==> src/rtl/npu_pkg.sv <==
// Shared definitions for the PE row scheduler: FSM encoding, address widths
// and the configuration legality check.
package npu_pkg;

  localparam int K_MAX     = 3;
  localparam int IA_ADDR_W = 6;
  localparam int W_ADDR_W  = 7;

  typedef enum logic [2:0] {
    ST_IDLE  = 3'd0,
    ST_CHECK = 3'd1,
    ST_RUN   = 3'd2,
    ST_DRAIN = 3'd3,
    ST_FIN   = 3'd4
  } sched_state_e;

  // A config is usable only if every loop bound is non-empty, the kernel fits
  // the row, and all OC*K weights fit in a weight row memory of w_depth words.
  function automatic logic cfg_legal(input logic [2:0] k,
                                     input logic [5:0] img_w,
                                     input logic [7:0] oc,
                                     input logic [2:0] stride,
                                     input int unsigned w_depth);
    logic [10:0] w_words;
    logic        ok;
    w_words = 11'(oc) * 11'(k);
    ok = 1'b1;
    if (k == 3'd0 || k > 3'(K_MAX)) ok = 1'b0;
    if (stride == 3'd0)             ok = 1'b0;
    if (oc == 8'd0)                 ok = 1'b0;
    if (img_w < {3'b000, k})        ok = 1'b0;
    if (32'(w_words) > w_depth)     ok = 1'b0;
    return ok;
  endfunction

endpackage

==> src/rtl/pe_row_addr_gen.sv <==
// Loop counters for one row tile: kx (inner), ox (middle), oc (outer), plus
// the ia window base and weight base that the read addresses are built from.
module pe_row_addr_gen
  import npu_pkg::*;
(
  input  logic       clk,
  input  logic       reset,
  input  logic       clear_i,
  input  logic       advance_i,
  input  logic [2:0] k_i,
  input  logic [5:0] img_w_i,
  input  logic [2:0] stride_i,
  input  logic [7:0] oc_num_i,
  output logic [1:0] kx_o,
  output logic [5:0] ox_o,
  output logic [5:0] ox_base_o,
  output logic [7:0] oc_o,
  output logic [8:0] w_base_o,
  output logic       kx_last_o,
  output logic       ox_last_o,
  output logic       oc_last_o
);

  logic [1:0] kx_q, kx_d;
  logic [5:0] ox_q, ox_d;
  logic [5:0] ox_base_q, ox_base_d;
  logic [7:0] oc_q, oc_d;
  logic [8:0] w_base_q, w_base_d;
  logic [6:0] next_end;

  // End of the next output window; 7 bits so IMG_W=63 with STRIDE=7 cannot wrap.
  assign next_end  = {1'b0, ox_base_q} + {4'b0000, stride_i} + {4'b0000, k_i};
  assign kx_last_o = ({1'b0, kx_q} == (k_i - 3'd1));
  assign ox_last_o = (next_end > {1'b0, img_w_i});
  assign oc_last_o = (oc_q == (oc_num_i - 8'd1));

  assign kx_o      = kx_q;
  assign ox_o      = ox_q;
  assign ox_base_o = ox_base_q;
  assign oc_o      = oc_q;
  assign w_base_o  = w_base_q;

  // Next-state of the nested loop counters; they move only on an issued beat.
  always_comb begin
    kx_d      = kx_q;
    ox_d      = ox_q;
    ox_base_d = ox_base_q;
    oc_d      = oc_q;
    w_base_d  = w_base_q;
    if (clear_i) begin
      kx_d      = '0;
      ox_d      = '0;
      ox_base_d = '0;
      oc_d      = '0;
      w_base_d  = '0;
    end else if (advance_i) begin
      if (kx_last_o) begin
        kx_d = '0;
        if (ox_last_o) begin
          ox_base_d = '0;
          ox_d      = '0;
          w_base_d  = w_base_q + {6'b000000, k_i};
          oc_d      = oc_q + 8'd1;
        end else begin
          ox_base_d = ox_base_q + {3'b000, stride_i};
          ox_d      = ox_q + 6'd1;
        end
      end else begin
        kx_d = kx_q + 2'd1;
      end
    end
  end

  // Counter registers.
  always_ff @(posedge clk) begin
    if (reset) begin
      kx_q      <= '0;
      ox_q      <= '0;
      ox_base_q <= '0;
      oc_q      <= '0;
      w_base_q  <= '0;
    end else begin
      kx_q      <= kx_d;
      ox_q      <= ox_d;
      ox_base_q <= ox_base_d;
      oc_q      <= oc_d;
      w_base_q  <= w_base_d;
    end
  end

endmodule

==> src/rtl/pe_row_sched.sv <==
// Sequences one convolution row tile through a PE row: issues ia/weight reads
// and presents each beat to the PE one cycle later with first/last markers.
//
// state    | meaning
// ---------+-----------------------------------------------------------
// ST_IDLE  | waiting for start; config latched on start
// ST_CHECK | one cycle to validate the latched config
// ST_RUN   | issuing reads, one per cycle unless the PE stalls
// ST_DRAIN | last read issued; waiting for the PE to take the final beat
// ST_FIN   | one-cycle done pulse (cfg_err qualifies it)
module pe_row_sched
  import npu_pkg::*;
#(
  parameter int IA_ROW_MEM_ADDR     = IA_ADDR_W,
  parameter int WEIGHT_ROW_MEM_ADDR = W_ADDR_W
) (
  input  logic                           clk,
  input  logic                           reset,
  input  logic                           start,
  input  logic [2:0]                     K,
  input  logic [5:0]                     IMG_W,
  input  logic [7:0]                     OC,
  input  logic [2:0]                     STRIDE,
  output logic                           busy,
  output logic                           done,
  output logic                           cfg_err,
  output logic                           ia_rd_en,
  output logic [IA_ROW_MEM_ADDR-1:0]     ia_rd_addr,
  output logic                           w_rd_en,
  output logic [WEIGHT_ROW_MEM_ADDR-1:0] w_rd_addr,
  output logic                           pe_valid,
  input  logic                           pe_ready,
  output logic                           pe_first,
  output logic                           pe_last,
  output logic [7:0]                     oc_idx,
  output logic [5:0]                     ox_idx
);

  localparam int unsigned W_DEPTH = 1 << WEIGHT_ROW_MEM_ADDR;

  sched_state_e state_q, state_d;
  logic [2:0]   k_q, stride_q;
  logic [5:0]   img_w_q;
  logic [7:0]   oc_q;
  logic         cfg_ok;
  logic         issue, cnt_clear;
  logic         valid_q, first_q, last_q;
  logic [7:0]   oc_idx_q;
  logic [5:0]   ox_idx_q;

  logic [1:0]   kx;
  logic [5:0]   ox, ox_base;
  logic [7:0]   oc_cnt;
  logic [8:0]   w_base;
  logic         kx_last, ox_last, oc_last;

  assign cfg_ok = cfg_legal(k_q, img_w_q, oc_q, stride_q, W_DEPTH);

  pe_row_addr_gen u_addr_gen (
    .clk       (clk),
    .reset     (reset),
    .clear_i   (cnt_clear),
    .advance_i (issue),
    .k_i       (k_q),
    .img_w_i   (img_w_q),
    .stride_i  (stride_q),
    .oc_num_i  (oc_q),
    .kx_o      (kx),
    .ox_o      (ox),
    .ox_base_o (ox_base),
    .oc_o      (oc_cnt),
    .w_base_o  (w_base),
    .kx_last_o (kx_last),
    .ox_last_o (ox_last),
    .oc_last_o (oc_last)
  );

  // State register.
  always_ff @(posedge clk) begin
    if (reset) state_q <= ST_IDLE;
    else       state_q <= state_d;
  end

  // Config is captured only from IDLE so a stray start mid-run cannot disturb it.
  always_ff @(posedge clk) begin
    if (reset) begin
      k_q      <= '0;
      img_w_q  <= '0;
      oc_q     <= '0;
      stride_q <= '0;
    end else if (state_q == ST_IDLE && start) begin
      k_q      <= K;
      img_w_q  <= IMG_W;
      oc_q     <= OC;
      stride_q <= STRIDE;
    end
  end

  // Next-state, read issue and counter clear.
  always_comb begin
    state_d   = state_q;
    issue     = 1'b0;
    cnt_clear = 1'b0;
    unique case (state_q)
      ST_IDLE:  if (start) state_d = ST_CHECK;
      ST_CHECK: begin
        if (cfg_ok) begin
          cnt_clear = 1'b1;
          state_d   = ST_RUN;
        end else begin
          state_d = ST_FIN;
        end
      end
      ST_RUN: begin
        issue = !valid_q || pe_ready;
        if (issue && kx_last && ox_last && oc_last) state_d = ST_DRAIN;
      end
      ST_DRAIN: if (!valid_q || pe_ready) state_d = ST_FIN;
      ST_FIN:   state_d = ST_IDLE;
      default:  state_d = ST_IDLE;
    endcase
  end

  // One-deep beat register: tags line up with the memory data one cycle after issue.
  always_ff @(posedge clk) begin
    if (reset) begin
      valid_q  <= 1'b0;
      first_q  <= 1'b0;
      last_q   <= 1'b0;
      oc_idx_q <= '0;
      ox_idx_q <= '0;
    end else if (issue) begin
      valid_q  <= 1'b1;
      first_q  <= (kx == 2'd0);
      last_q   <= kx_last;
      oc_idx_q <= oc_cnt;
      ox_idx_q <= ox;
    end else if (pe_ready) begin
      valid_q  <= 1'b0;
    end
  end

  // Addresses follow the counters, which only move on issue, so they hold through a stall.
  assign ia_rd_en   = issue;
  assign w_rd_en    = issue;
  assign ia_rd_addr = IA_ROW_MEM_ADDR'(ox_base) + IA_ROW_MEM_ADDR'(kx);
  assign w_rd_addr  = WEIGHT_ROW_MEM_ADDR'(w_base) + WEIGHT_ROW_MEM_ADDR'(kx);

  assign pe_valid = valid_q;
  assign pe_first = first_q;
  assign pe_last  = last_q;
  assign oc_idx   = oc_idx_q;
  assign ox_idx   = ox_idx_q;

  assign busy    = (state_q == ST_CHECK) || (state_q == ST_RUN) || (state_q == ST_DRAIN);
  assign done    = (state_q == ST_FIN);
  assign cfg_err = (state_q == ST_FIN) && !cfg_ok;

endmodule
==> config.mk <==
export PLATFORM = asap7
export DESIGN_NAME = pe_row_sched
export DESIGN_NICKNAME = d
export VERILOG_FILES = /design/src/rtl/npu_pkg.sv /design/src/rtl/pe_row_addr_gen.sv /design/src/rtl/pe_row_sched.sv
export SDC_FILE = /design/constraint.sdc
export NUM_CORES = 1
export LEC_CHECK = 0
export BUFFER_PORTS_ARGS = -buffer_cell BUFx2_ASAP7_75t_R
export CAP_MARGIN = 20
export CORE_AREA = 1.5 1.5 12.6 12.8
export CORNER = TC
export CTS_CLUSTER_DIAMETER = 8
export DETAILED_ROUTE_END_ITERATION = 16
export DIE_AREA = 0 0 14.1 14.3
export PLACE_DENSITY_LB_ADDON = 0.08
export SETUP_SLACK_MARGIN = 50.0
export SKIP_LAST_GASP = 1
export SYNTH_ARGS = -nofsm -noshare
export SYNTH_HDL_FRONTEND = slang
export SYNTH_SLANG_ARGS = --single-unit
==> constraint.sdc <==
# times in ps, capacitances in fF
create_clock -name clk -period 760 [get_ports clk]
set_input_delay 76 -clock clk [delete_from_list [all_inputs] [get_ports clk]]
set_output_delay 76 -clock clk [all_outputs]
set_load 2 [all_outputs]
==> impl_metrics.json, run 1 <==
{
  "status": "finished, final reports clean",
  "synth_flop_cell": "DFFHQNx1",
  "critical_path_class": "flop to output port",
  "gp_congestion": 0.528,
  "fmax_ghz": 1.47,
  "finalMaxSlewViolations": 0,
  "ctsRootBufferMaster": "BUFx4",
  "path_cells": "NOR2x1 > FAx1 > BUFx3 > NAND2x1 > OAI21x1 > INVx1 > FAx1 > MAJx2 > MAJx2 > XNOR2x2 > OR5x1 > AO221x1 > OR3x1 > AND2x2 > BUFx2",
  "clkPwrFrac": 0.210,
  "period_share": 0.895,
  "end_kind": "output port",
  "worstPathRequired_ps": 684,
  "p_sw_w": 0.000135,
  "track_usage": 0.0741,
  "hold_path_class": "input pin to flop",
  "netlist_top_cells_count": "INVx1 (70), DFFHQNx1 (69), NAND2x1 (50), OA211x2 (40), NOR2x1 (38)",
  "numCtsBuffers": 9,
  "wl_m4_um": 93,
  "dp_hpwl_um": 909,
  "layout-drive-gt1-share": 0.389,
  "die_area_sq_um": 202,
  "ys_ff_latch": 69,
  "die_h_um": 14.3,
  "area_growth_pct": 9.27,
  "clock_skew_ps": 3.95,
  "intPower_w": 0.000241,
  "drt_iter0_markers": 82,
  "slowest_stage": "DFFHQNx1",
  "cts.sinks": 69,
  "cts_tree": "built",
  "startpoint_type": "flop",
  "wire_per_inst_um": 1.82,
  "synthCells": 528,
  "cp_max_fo": 12,
  "grt_max_degree": 41,
  "wl_um": 1200,
  "maxSlewHeadroom": 0.398,
  "cts_resized": 0,
  "io_buffers": 58,
  "holdBufCountCts": 0,
  "die_width_um": 14.1,
  "sw_frac_of_total": 0.360,
  "max_stage_delay_ps": 101,
  "synthArstFlopShare": 0,
  "yosysUniqueCellTypes": 36,
  "start_util": 0.539,
  "clk_pin_slew_ps": 24,
  "syn_area_per_cell_sq_um": 0.125,
  "wl_m2_um": 475,
  "syn_nets": 569,
  "grt-ovfl-total": 0,
  "netlist_area_sq_um": 66.1,
  "cp.buffers_inverters": 3,
  "pin_count": 59,
  "setup_tns_ps": 0,
  "total_power_w": 0.000377,
  "vias_per_cell": 6.83,
  "placementRows": 41,
  "vdd_ir_drop_max_v": 0.00277,
  "powerDensity_nw_per_um2": 5210,
  "ant_nets": 0,
  "grt_pass1_wl_um": 1960,
  "nets": 610,
  "grt_pass1_vias": 4175,
  "synth_top_cell_by_area": "DFFHQNx1",
  "p_leak_nw": 67.7,
  "setup_viol": 0,
  "drc": 0,
  "yosysMostFrequentCell": "INVx1",
  "worstPathArrival_ps": 604,
  "synth-seq-area-share": 0.304,
  "dr_wl_m3_um": 592,
  "maxCapViolCount": 0,
  "rsz0062_at_grt": "false",
  "seqPwrFrac": 0.394,
  "h-tree-depth": 3,
  "diodes": 0,
  "clockBufferDepth": 2,
  "clk_latency_ps": 63,
  "synth_top_area_share": 0.304,
  "worst_slew_pin_slew_ps": 193,
  "crit_family": "adder cells",
  "yosysWarnings": 1,
  "netlist_top_cells_area": "DFFHQNx1 (30%), OA211x2 (7.1%), XNOR2x2 (6.8%)",
  "layout_min_cycle_time_ps": 680,
  "vias": 4482,
  "finalHoldViolations": 0,
  "core-area_sq_um": 123,
  "power_frac_comb": 0.396,
  "firstDrtPassIters": 3
}
==> registers in the layout, summed over array words and instances (netlist names) <==
| signal | cells |
|---|---|
| img_w_q | 6 |
| k_q | 3 |
| oc_idx | 8 |
| oc_q | 8 |
| ox_idx | 6 |
| pe_first | 1 |
| pe_last | 1 |
| pe_valid | 1 |
| state_q | 3 |
| stride_q | 3 |
| u_addr_gen.kx_o | 2 |
| u_addr_gen.oc_o | 8 |
| u_addr_gen.ox_base_o | 6 |
| u_addr_gen.ox_o | 6 |
| u_addr_gen.w_base_o | 7 |
==> path summary, 6_finish.rpt <==
kind | startpoint | endpoint | slack, ps | depth (start not counted)
hold / removal | reset | pe_valid$_SDFFE_PP0P_ | 30 | 2
hold reg to reg | u_addr_gen.ox_o[4]$_SDFFE_PP0P_ | u_addr_gen.ox_o[4]$_SDFFE_PP0P_ | 72 | 2
setup / recovery | oc_q[2]$_SDFFE_PP0P_ | cfg_err | 80 | 15
setup reg to reg | k_q[1]$_SDFFE_PP0P_ | u_addr_gen.w_base_o[6]$_SDFFE_PP0P_ | 139 | 14
==> area by class of cell <==
cell class / instances / area [sq um]
flip-flops and latches: 69 / 20.1
clock inverters: 2 / 0.146
inverters: 70 / 3.06
repair buffers: 66 / 4.93
clock buffers: 14 / 1.63
fillers: 689 / 50.3
multi-input cells: 353 / 39.9
well taps: 82 / 2.39
==> per-stage QoR <==
| step | cells | area [sq um] | hold WS (ps) | worst slack, ps | utilization |
|---|---|---|---|---|---|
| after global routing | 656 | 72.2 | 25.8 | 55.0 | 0.589 |
| after detailed placement | 639 | 70.3 | 72.0 | 122 | 0.574 |
| final | 656 | 72.2 | 29.7 | 79.5 | 0.589 |
| after global placement | 639 | 70.3 | 71.8 | 132 | 0.574 |
| after CTS | 655 | 72.1 | 27.6 | 50.8 | 0.589 |
| after floorplan | 528 | 66.1 | 69.6 | 154 | - |
==> cell families after synthesis <==
logic type / synth area share
AND/OR/NAND/NOR: 0.265
buffers and inverters: 0.0913
AO/OA/AOI/OAI: 0.168
flip-flops: 0.304
XOR/XNOR: 0.107
adder cells (fa/ha/maj): 0.0644
==> layout by cell type, fill, tap and decap left out, types with 2 or more instances in the layout <==
cell / n
XNOR2x2: 28
DFFHQNx1: 69
NAND3x1: 2
AND3x2: 10
MAJx2: 6
BUFx10: 2
INVx3: 2
NAND2x1: 50
OR5x1: 8
AO32x1: 3
AO22x1: 6
OR4x1: 6
AO31x2: 2
FAx1: 17
AO21x1: 18
AO221x1: 3
AND4x1: 11
BUFx3: 8
XOR2x2: 16
OA21x2: 8
BUFx2: 59
NOR2x1: 38
INVx1: 70
OR3x1: 17
OAI21x1: 7
OA211x2: 40
AND2x2: 11
OR2x2: 18
AND3x1: 18
BUFx4: 9
BUFx4f: 2
AND5x1: 2
AOI21x1: 3
==> per-layer routing <==
metal,share of wire,global-route usage,vias to the layer above
M1,-,-,1809
M7,0,0,-
M3,0.49,0.149,192
M4,0.078,0.0259,42
M2,0.40,0.162,2439
M5,0.028,0.0235,0
M6,0,0,0
==> what timing repair did <==
action	in CTS	in global routing
setup buffers	0	1
endpoints found under the setup margin	1	1
gates cloned	0	0
hold endpoints to repair	0	0
pin swaps	1	1
==> power by group through the flow <==
| stage | clock (W) | sequential (W) | combinational (W) |
|---|---|---|---|
| finish | 0.0000789 | 0.000148 | 0.000149 |
| CTS | 0.0000799 | 0.000148 | 0.000149 |
| global route | 0.0000836 | 0.000150 | 0.000157 |
| global placement | 0 | 0.000153 | 0.000147 |
| floorplan | 0 | 0.000141 | 0.000146 |
| detailed placement | 0 | 0.000153 | 0.000149 |
(Power assumes the default switching activity.)
==> inputs of run 2 (changes only) <==
Settings changed: PLACE_DENSITY from default to 0.76, PLACE_DENSITY_LB_ADDON 0.08 to default.
==> run 2 against run 1 <==
Total power rose by 0.57%. Sequential share of layout area barely moved. Fmax fell by 0.42%. Largest power group is now sequential cells. Sequential power barely moved. Critical endpoint unchanged. Final area barely moved.
==> impl_metrics.json, run 2 (same netlist as run 1, synthesis figures left out) <==
{
  "final_cell_area_sq_um": 72.3,
  "fmax_ghz": 1.46,
  "vdd_ir_drop_max_v": 0.00369,
  "setup_viol": 0,
  "track_usage": 0.0722,
  "vias": 4594,
  "h-tree-depth": 3,
  "grt-ovfl-total": 0,
  "p_leak_nw": 67.8,
  "worstPathRequired_ps": 684,
  "cp_max_fo": 9,
  "wl_m2_um": 451,
  "clockBufferDepth": 2,
  "holdBufCountCts": 0,
  "utilization": 0.590,
  "max_stage_delay_ps": 83,
  "status": "finished, final reports clean",
  "startpoint_type": "flop",
  "diodes": 0,
  "place_area_sq_um": 70.3,
  "die_area_sq_um": 202,
  "multi_input_area_sq_um": 39.9,
  "finalMaxSlewViolations": 0,
  "slowest_stage": "DFFHQNx2",
  "intPower_w": 0.000240,
  "grt_pass1_vias": 4231,
  "hold_path_class": "input pin to flop",
  "end_kind": "output port",
  "dp_hpwl_um": 908,
  "numCtsBuffers": 9,
  "grt_pass1_wl_um": 1940,
  "drt_iter0_markers": 171,
  "layout-drive-gt1-share": 0.391,
  "dr_wl_m3_um": 581,
  "worst_hold_slack_ps": 28.8,
  "maxCapViolCount": 0,
  "setup_tns_ps": 0,
  "path_cells": "BUFx3 > NOR2x1 > XNOR2x2 > XOR2x2 > MAJx2 > OAI21x1 > INVx1 > FAx1 > MAJx2 > MAJx2 > XNOR2x2 > OR5x1 > AO221x1 > OR3x1 > AND2x2 > BUFx2",
  "die_width_um": 14.1,
  "firstDrtPassIters": 4,
  "clk_latency_ps": 65,
  "period_share": 0.899,
  "finalHoldViolations": 0,
  "wire_per_inst_um": 1.79,
  "worst_slew_pin_slew_ps": 208,
  "maxSlewHeadroom": 0.351,
  "final_common_cell": "INVx1",
  "seqPwrFrac": 0.393,
  "p_sw_w": 0.000139,
  "gp_congestion": 0.523,
  "area_growth_pct": 9.33,
  "ctsRootBufferMaster": "BUFx4",
  "powerDensity_nw_per_um2": 5240,
  "drc": 0,
  "start_util": 0.539,
  "layout_min_cycle_time_ps": 683,
  "pin_count": 59,
  "wl_um": 1170,
  "power_frac_comb": 0.391,
  "vias_per_cell": 7.01,
  "io_buffers": 58,
  "fill_cells": 652,
  "die_h_um": 14.3,
  "clk_pin_slew_ps": 24,
  "grt_max_degree": 41,
  "clock_skew_ps": 4.04,
  "sw_frac_of_total": 0.366,
  "nets": 609,
  "core-area_sq_um": 123,
  "wl_m4_um": 104,
  "worstPathArrival_ps": 607,
  "final_cell_mix": "INVx1 (70), DFFHQNx1 (67), BUFx2 (58), NAND2x1 (50), OA211x2 (40)",
  "critical_path_class": "flop to output port",
  "cts_tree": "built",
  "clkPwrFrac": 0.216,
  "seq_area_sq_um": 20.1,
  "ant_nets": 0,
  "placementRows": 41,
  "cts.sinks": 69,
  "rsz0062_at_grt": "false",
  "cpMostUsedCell": "MAJx2"
}
## run 2: cell count changes in the layout (fill, tap and decap cells not counted), sizes merged
cell	before	now
BUF	80	75
INV	72	76
## run 2: repair_timing
item	4_1_cts	5_1_grt
endpoints found under the setup margin	1	1
gates resized for setup	0	2
pin swaps	1	0
setup buffers	1	0
## run 2: through the flow
step                      cells  total power, W  worst slack, ps
after floorplan             528        0.000287              154
after global placement      638        0.000298              108
after detailed placement    638        0.000300             96.2
after CTS                   655        0.000379             69.6
after global routing        655        0.000392             58.9
final                       655        0.000379             76.7
## run 2: per-layer routing
metal  vias to the layer above  track usage  part of all wire
M1                        1807            -                 -
M2                        2524        0.157              0.39
M3                         230        0.144              0.50
M4                          33       0.0265             0.089
M5                           0       0.0244             0.028
M6                           0            0                 0
M7                           -            0                 0
## run 2: worst paths after layout
path / start / to / slack (ps) / cells after the start
setup reg to reg: k_q[1]$_SDFFE_PP0P_ / u_addr_gen.w_base_o[6]$_SDFFE_PP0P_ / 113 / 15
hold reg to reg: u_addr_gen.ox_o[4]$_SDFFE_PP0P_ / u_addr_gen.ox_o[4]$_SDFFE_PP0P_ / 73 / 2
hold / removal: reset / pe_valid$_SDFFE_PP0P_ / 29 / 2
setup / recovery: k_q[1]$_SDFFE_PP0P_ / cfg_err / 77 / 16
## run 2: cell type report
cell class	instances	area share
inverters	70	0.0424
multi-input cells	353	0.553
flip-flops and latches	69	0.279
clock inverters	6	0.00726
clock buffers	10	0.0188
repair buffers	65	0.0670
well taps	82	0.0331
## run 2: power groups by stage
stage	registers, W	logic, W	clock network [W]
6_report	0.000149	0.000148	0.0000817
5_1_grt	0.000150	0.000156	0.0000861
4_1_cts	0.000149	0.000148	0.0000824
3_5_place_dp	0.000153	0.000147	0
3_3_place_gp	0.000153	0.000145	0
2_1_floorplan	0.000141	0.000146	0
## run 2: critical path: cells and delay by family, from the launching register on
kind,cells,cell delay (ps)
AOI/OAI and AO/OA,2,52
xor gates and xnor gates,3,102
adders and majority gates,4,118
buffers and inverters,3,76
DFF,1,83
and+or+nand+nor,4,109
==> inputs of run 3 (changes only) <==
Settings changed: CORE_AREA 1.5 1.5 12.6 12.8 to 1.5 1.5 12.7 12.9, DIE_AREA 0 0 14.1 14.3 to 0 0 14.2 14.4, PLACE_DENSITY 0.76 to 0.78.
Clock period 760 ps to 593 ps, I/O delays scaled along.
==> run 3 against run 2 <==
Total power rose by 34%. Hold slack lost 13 ps. Critical path type unchanged. Highest routed layer unchanged. Clock power increased by 22%. Non-clock buffer count increased by 32. Clock skew is 1.1 ps higher. Via count up 3.4%. Final cell count up 4.9%. Wire length rose by 6.7%. First-iteration DRC count fell by 5.8%. Sequential power increased by 26%. Register-to-register slack got worse by 110 ps. The run now ends with setup timing unresolved.
==> impl_metrics.json, run 3 (same netlist as run 1, synthesis figures left out) <==
{
  "status": "complete, but fails checks",
  "violations": "setup timing",
  "grt_pass1_wl_um": 2030,
  "core-area_sq_um": 124,
  "timing.rr.end": "u_addr_gen.oc_o[1]$_SDFFE_PP0P_",
  "fill_cells": 623,
  "wire_per_inst_um": 1.82,
  "total_power_w": 0.000508,
  "firstDrtPassIters": 4,
  "grt-ovfl-total": 0,
  "seq_area_sq_um": 20.2,
  "ff2ff_path_depth": 17,
  "place_area_sq_um": 71.0,
  "grt_max_degree": 41,
  "final_cell_mix": "INVx1 (67), DFFHQNx1 (66), BUFx2 (58), NAND2x1 (50), OA211x2 (40)",
  "maxSlewHeadroom": 0.397,
  "area_growth_pct": 14.6,
  "whs_path_depth": 2,
  "grt_pass1_vias": 4436,
  "dp_hpwl_um": 929,
  "clk_pin_slew_ps": 21,
  "layout-drive-gt1-share": 0.431,
  "critical_path_class": "flop to output port",
  "setup_tns_ps": -30.6,
  "final_cell_area_sq_um": 75.7,
  "die_width_um": 14.2,
  "track_usage": 0.0757,
  "fin_ws_ps": -30.6,
  "diodes": 0,
  "fmax_ghz": 1.60,
  "multi_input_area_sq_um": 40.1,
  "drt_iter0_markers": 161,
  "r2r-start": "k_q[2]$_SDFFE_PP0P_",
  "holdBufCountCts": 0,
  "startpoint_type": "flop",
  "cts_tree": "built",
  "path_cells": "BUFx6f > NOR2x1 > MAJx2 > INVx1 > FAx1 > XNOR2x2 > OA211x2 > OR5x1 > AO21x1 > AND3x1 > AO32x1 > OR3x1 > AND2x2 > BUFx6f",
  "drc": 0,
  "period_share": 1.05,
  "rsz0062_at_grt": "true",
  "cpMostUsedCell": "BUFx6f",
  "placementRows": 41,
  "min_from": "reset",
  "nets": 641,
  "cts.sinks": 69,
  "die_area_sq_um": 204,
  "worstPathRequired_ps": 534,
  "worst_hold_slack_ps": 16.1,
  "hold_path_class": "input pin to flop",
  "ant_nets": 0,
  "finalHoldViolations": 0,
  "clk_latency_ps": 64,
  "powerDensity_nw_per_um2": 6710,
  "h-tree-depth": 3,
  "finalMaxSlewViolations": 0,
  "vias_per_cell": 6.91,
  "clock_skew_ps": 5.10,
  "reg2reg_slack_ps": 7,
  "io_buffers": 58,
  "worstPathArrival_ps": 564,
  "layout_min_cycle_time_ps": 624,
  "gp_congestion": 0.545,
  "end_kind": "output port",
  "die_h_um": 14.4,
  "pin_count": 59,
  "slowest_stage": "DFFHQNx2",
  "setup_viol": 1,
  "max_stage_delay_ps": 86,
  "maxCapViolCount": 0,
  "min_to": "pe_valid$_SDFFE_PP0P_",
  "numCtsBuffers": 9,
  "clockBufferDepth": 2,
  "vias": 4749,
  "cp_max_fo": 7,
  "p_leak_nw": 75.0,
  "wl_um": 1250,
  "final_common_cell": "INVx1",
  "ctsRootBufferMaster": "BUFx4",
  "start_util": 0.534,
  "startpoint": "k_q[2]$_SDFFE_PP0P_",
  "vdd_ir_drop_max_v": 0.00377,
  "worst_slew_pin_slew_ps": 193
}
-- run 3: how the worst max path moves through the flow --
| stage | end | cells after the start |
|---|---|---|
| final | cfg_err | 14 |
| after floorplan | u_addr_gen.w_base_o[6]$_SDFFE_PP0P_ | 16 |
| after global placement | cfg_err | 14 |
| after detailed placement | cfg_err | 14 |
| after CTS | cfg_err | 15 |
| after global routing | cfg_err | 15 |
-- run 3: stage by stage --
stage,setup slack [ps],std cells,utilization
floorplan,32.0,528,-
global placement,-3.27,645,0.574
detailed placement,-12.5,645,0.574
CTS,-26.9,682,0.608
global route,-48.3,687,0.612
finish,-30.6,687,0.612
-- run 3: layout make-up --
type,count,area share
well taps,82,0.0316
clock inverters,2,0.00193
inverters,70,0.0412
multi-input cells,353,0.529
flip-flops and latches,69,0.266
repair buffers,97,0.108
clock buffers,14,0.0216
-- run 3: what timing repair did --
item	4_1_cts	5_1_grt
hold endpoints to repair	0	0
gates cloned	3	0
endpoints found under the setup margin	33	32
gates resized for setup	18	3
setup buffers	18	5
pin swaps	21	14
-- run 3: where the power goes --
part | switching [W] | internal, W
clock | 0.0000489 | 0.0000503
sequential | 0.0000230 | 0.000164
combinational | 0.000106 | 0.000115
total | 0.000178 | 0.000330
-- run 3: critical path: cells and delay by family (launching register included) --
| kind | cells | cell delay (ps) |
|---|---|---|
| compound gates | 3 | 99 |
| xor+xnor | 1 | 43 |
| fa+ha+maj | 2 | 63 |
| buf+inv | 3 | 63 |
| flops | 1 | 86 |
| simple gates | 5 | 144 |
-- run 3: layer usage --
metal  GRT usage  share of wire  wire length (um)
M7             0              0                 0
M5        0.0178          0.020                25
M6             0              0                 0
M2         0.163           0.37               456
M3         0.156           0.51               637
M4        0.0311           0.10               129
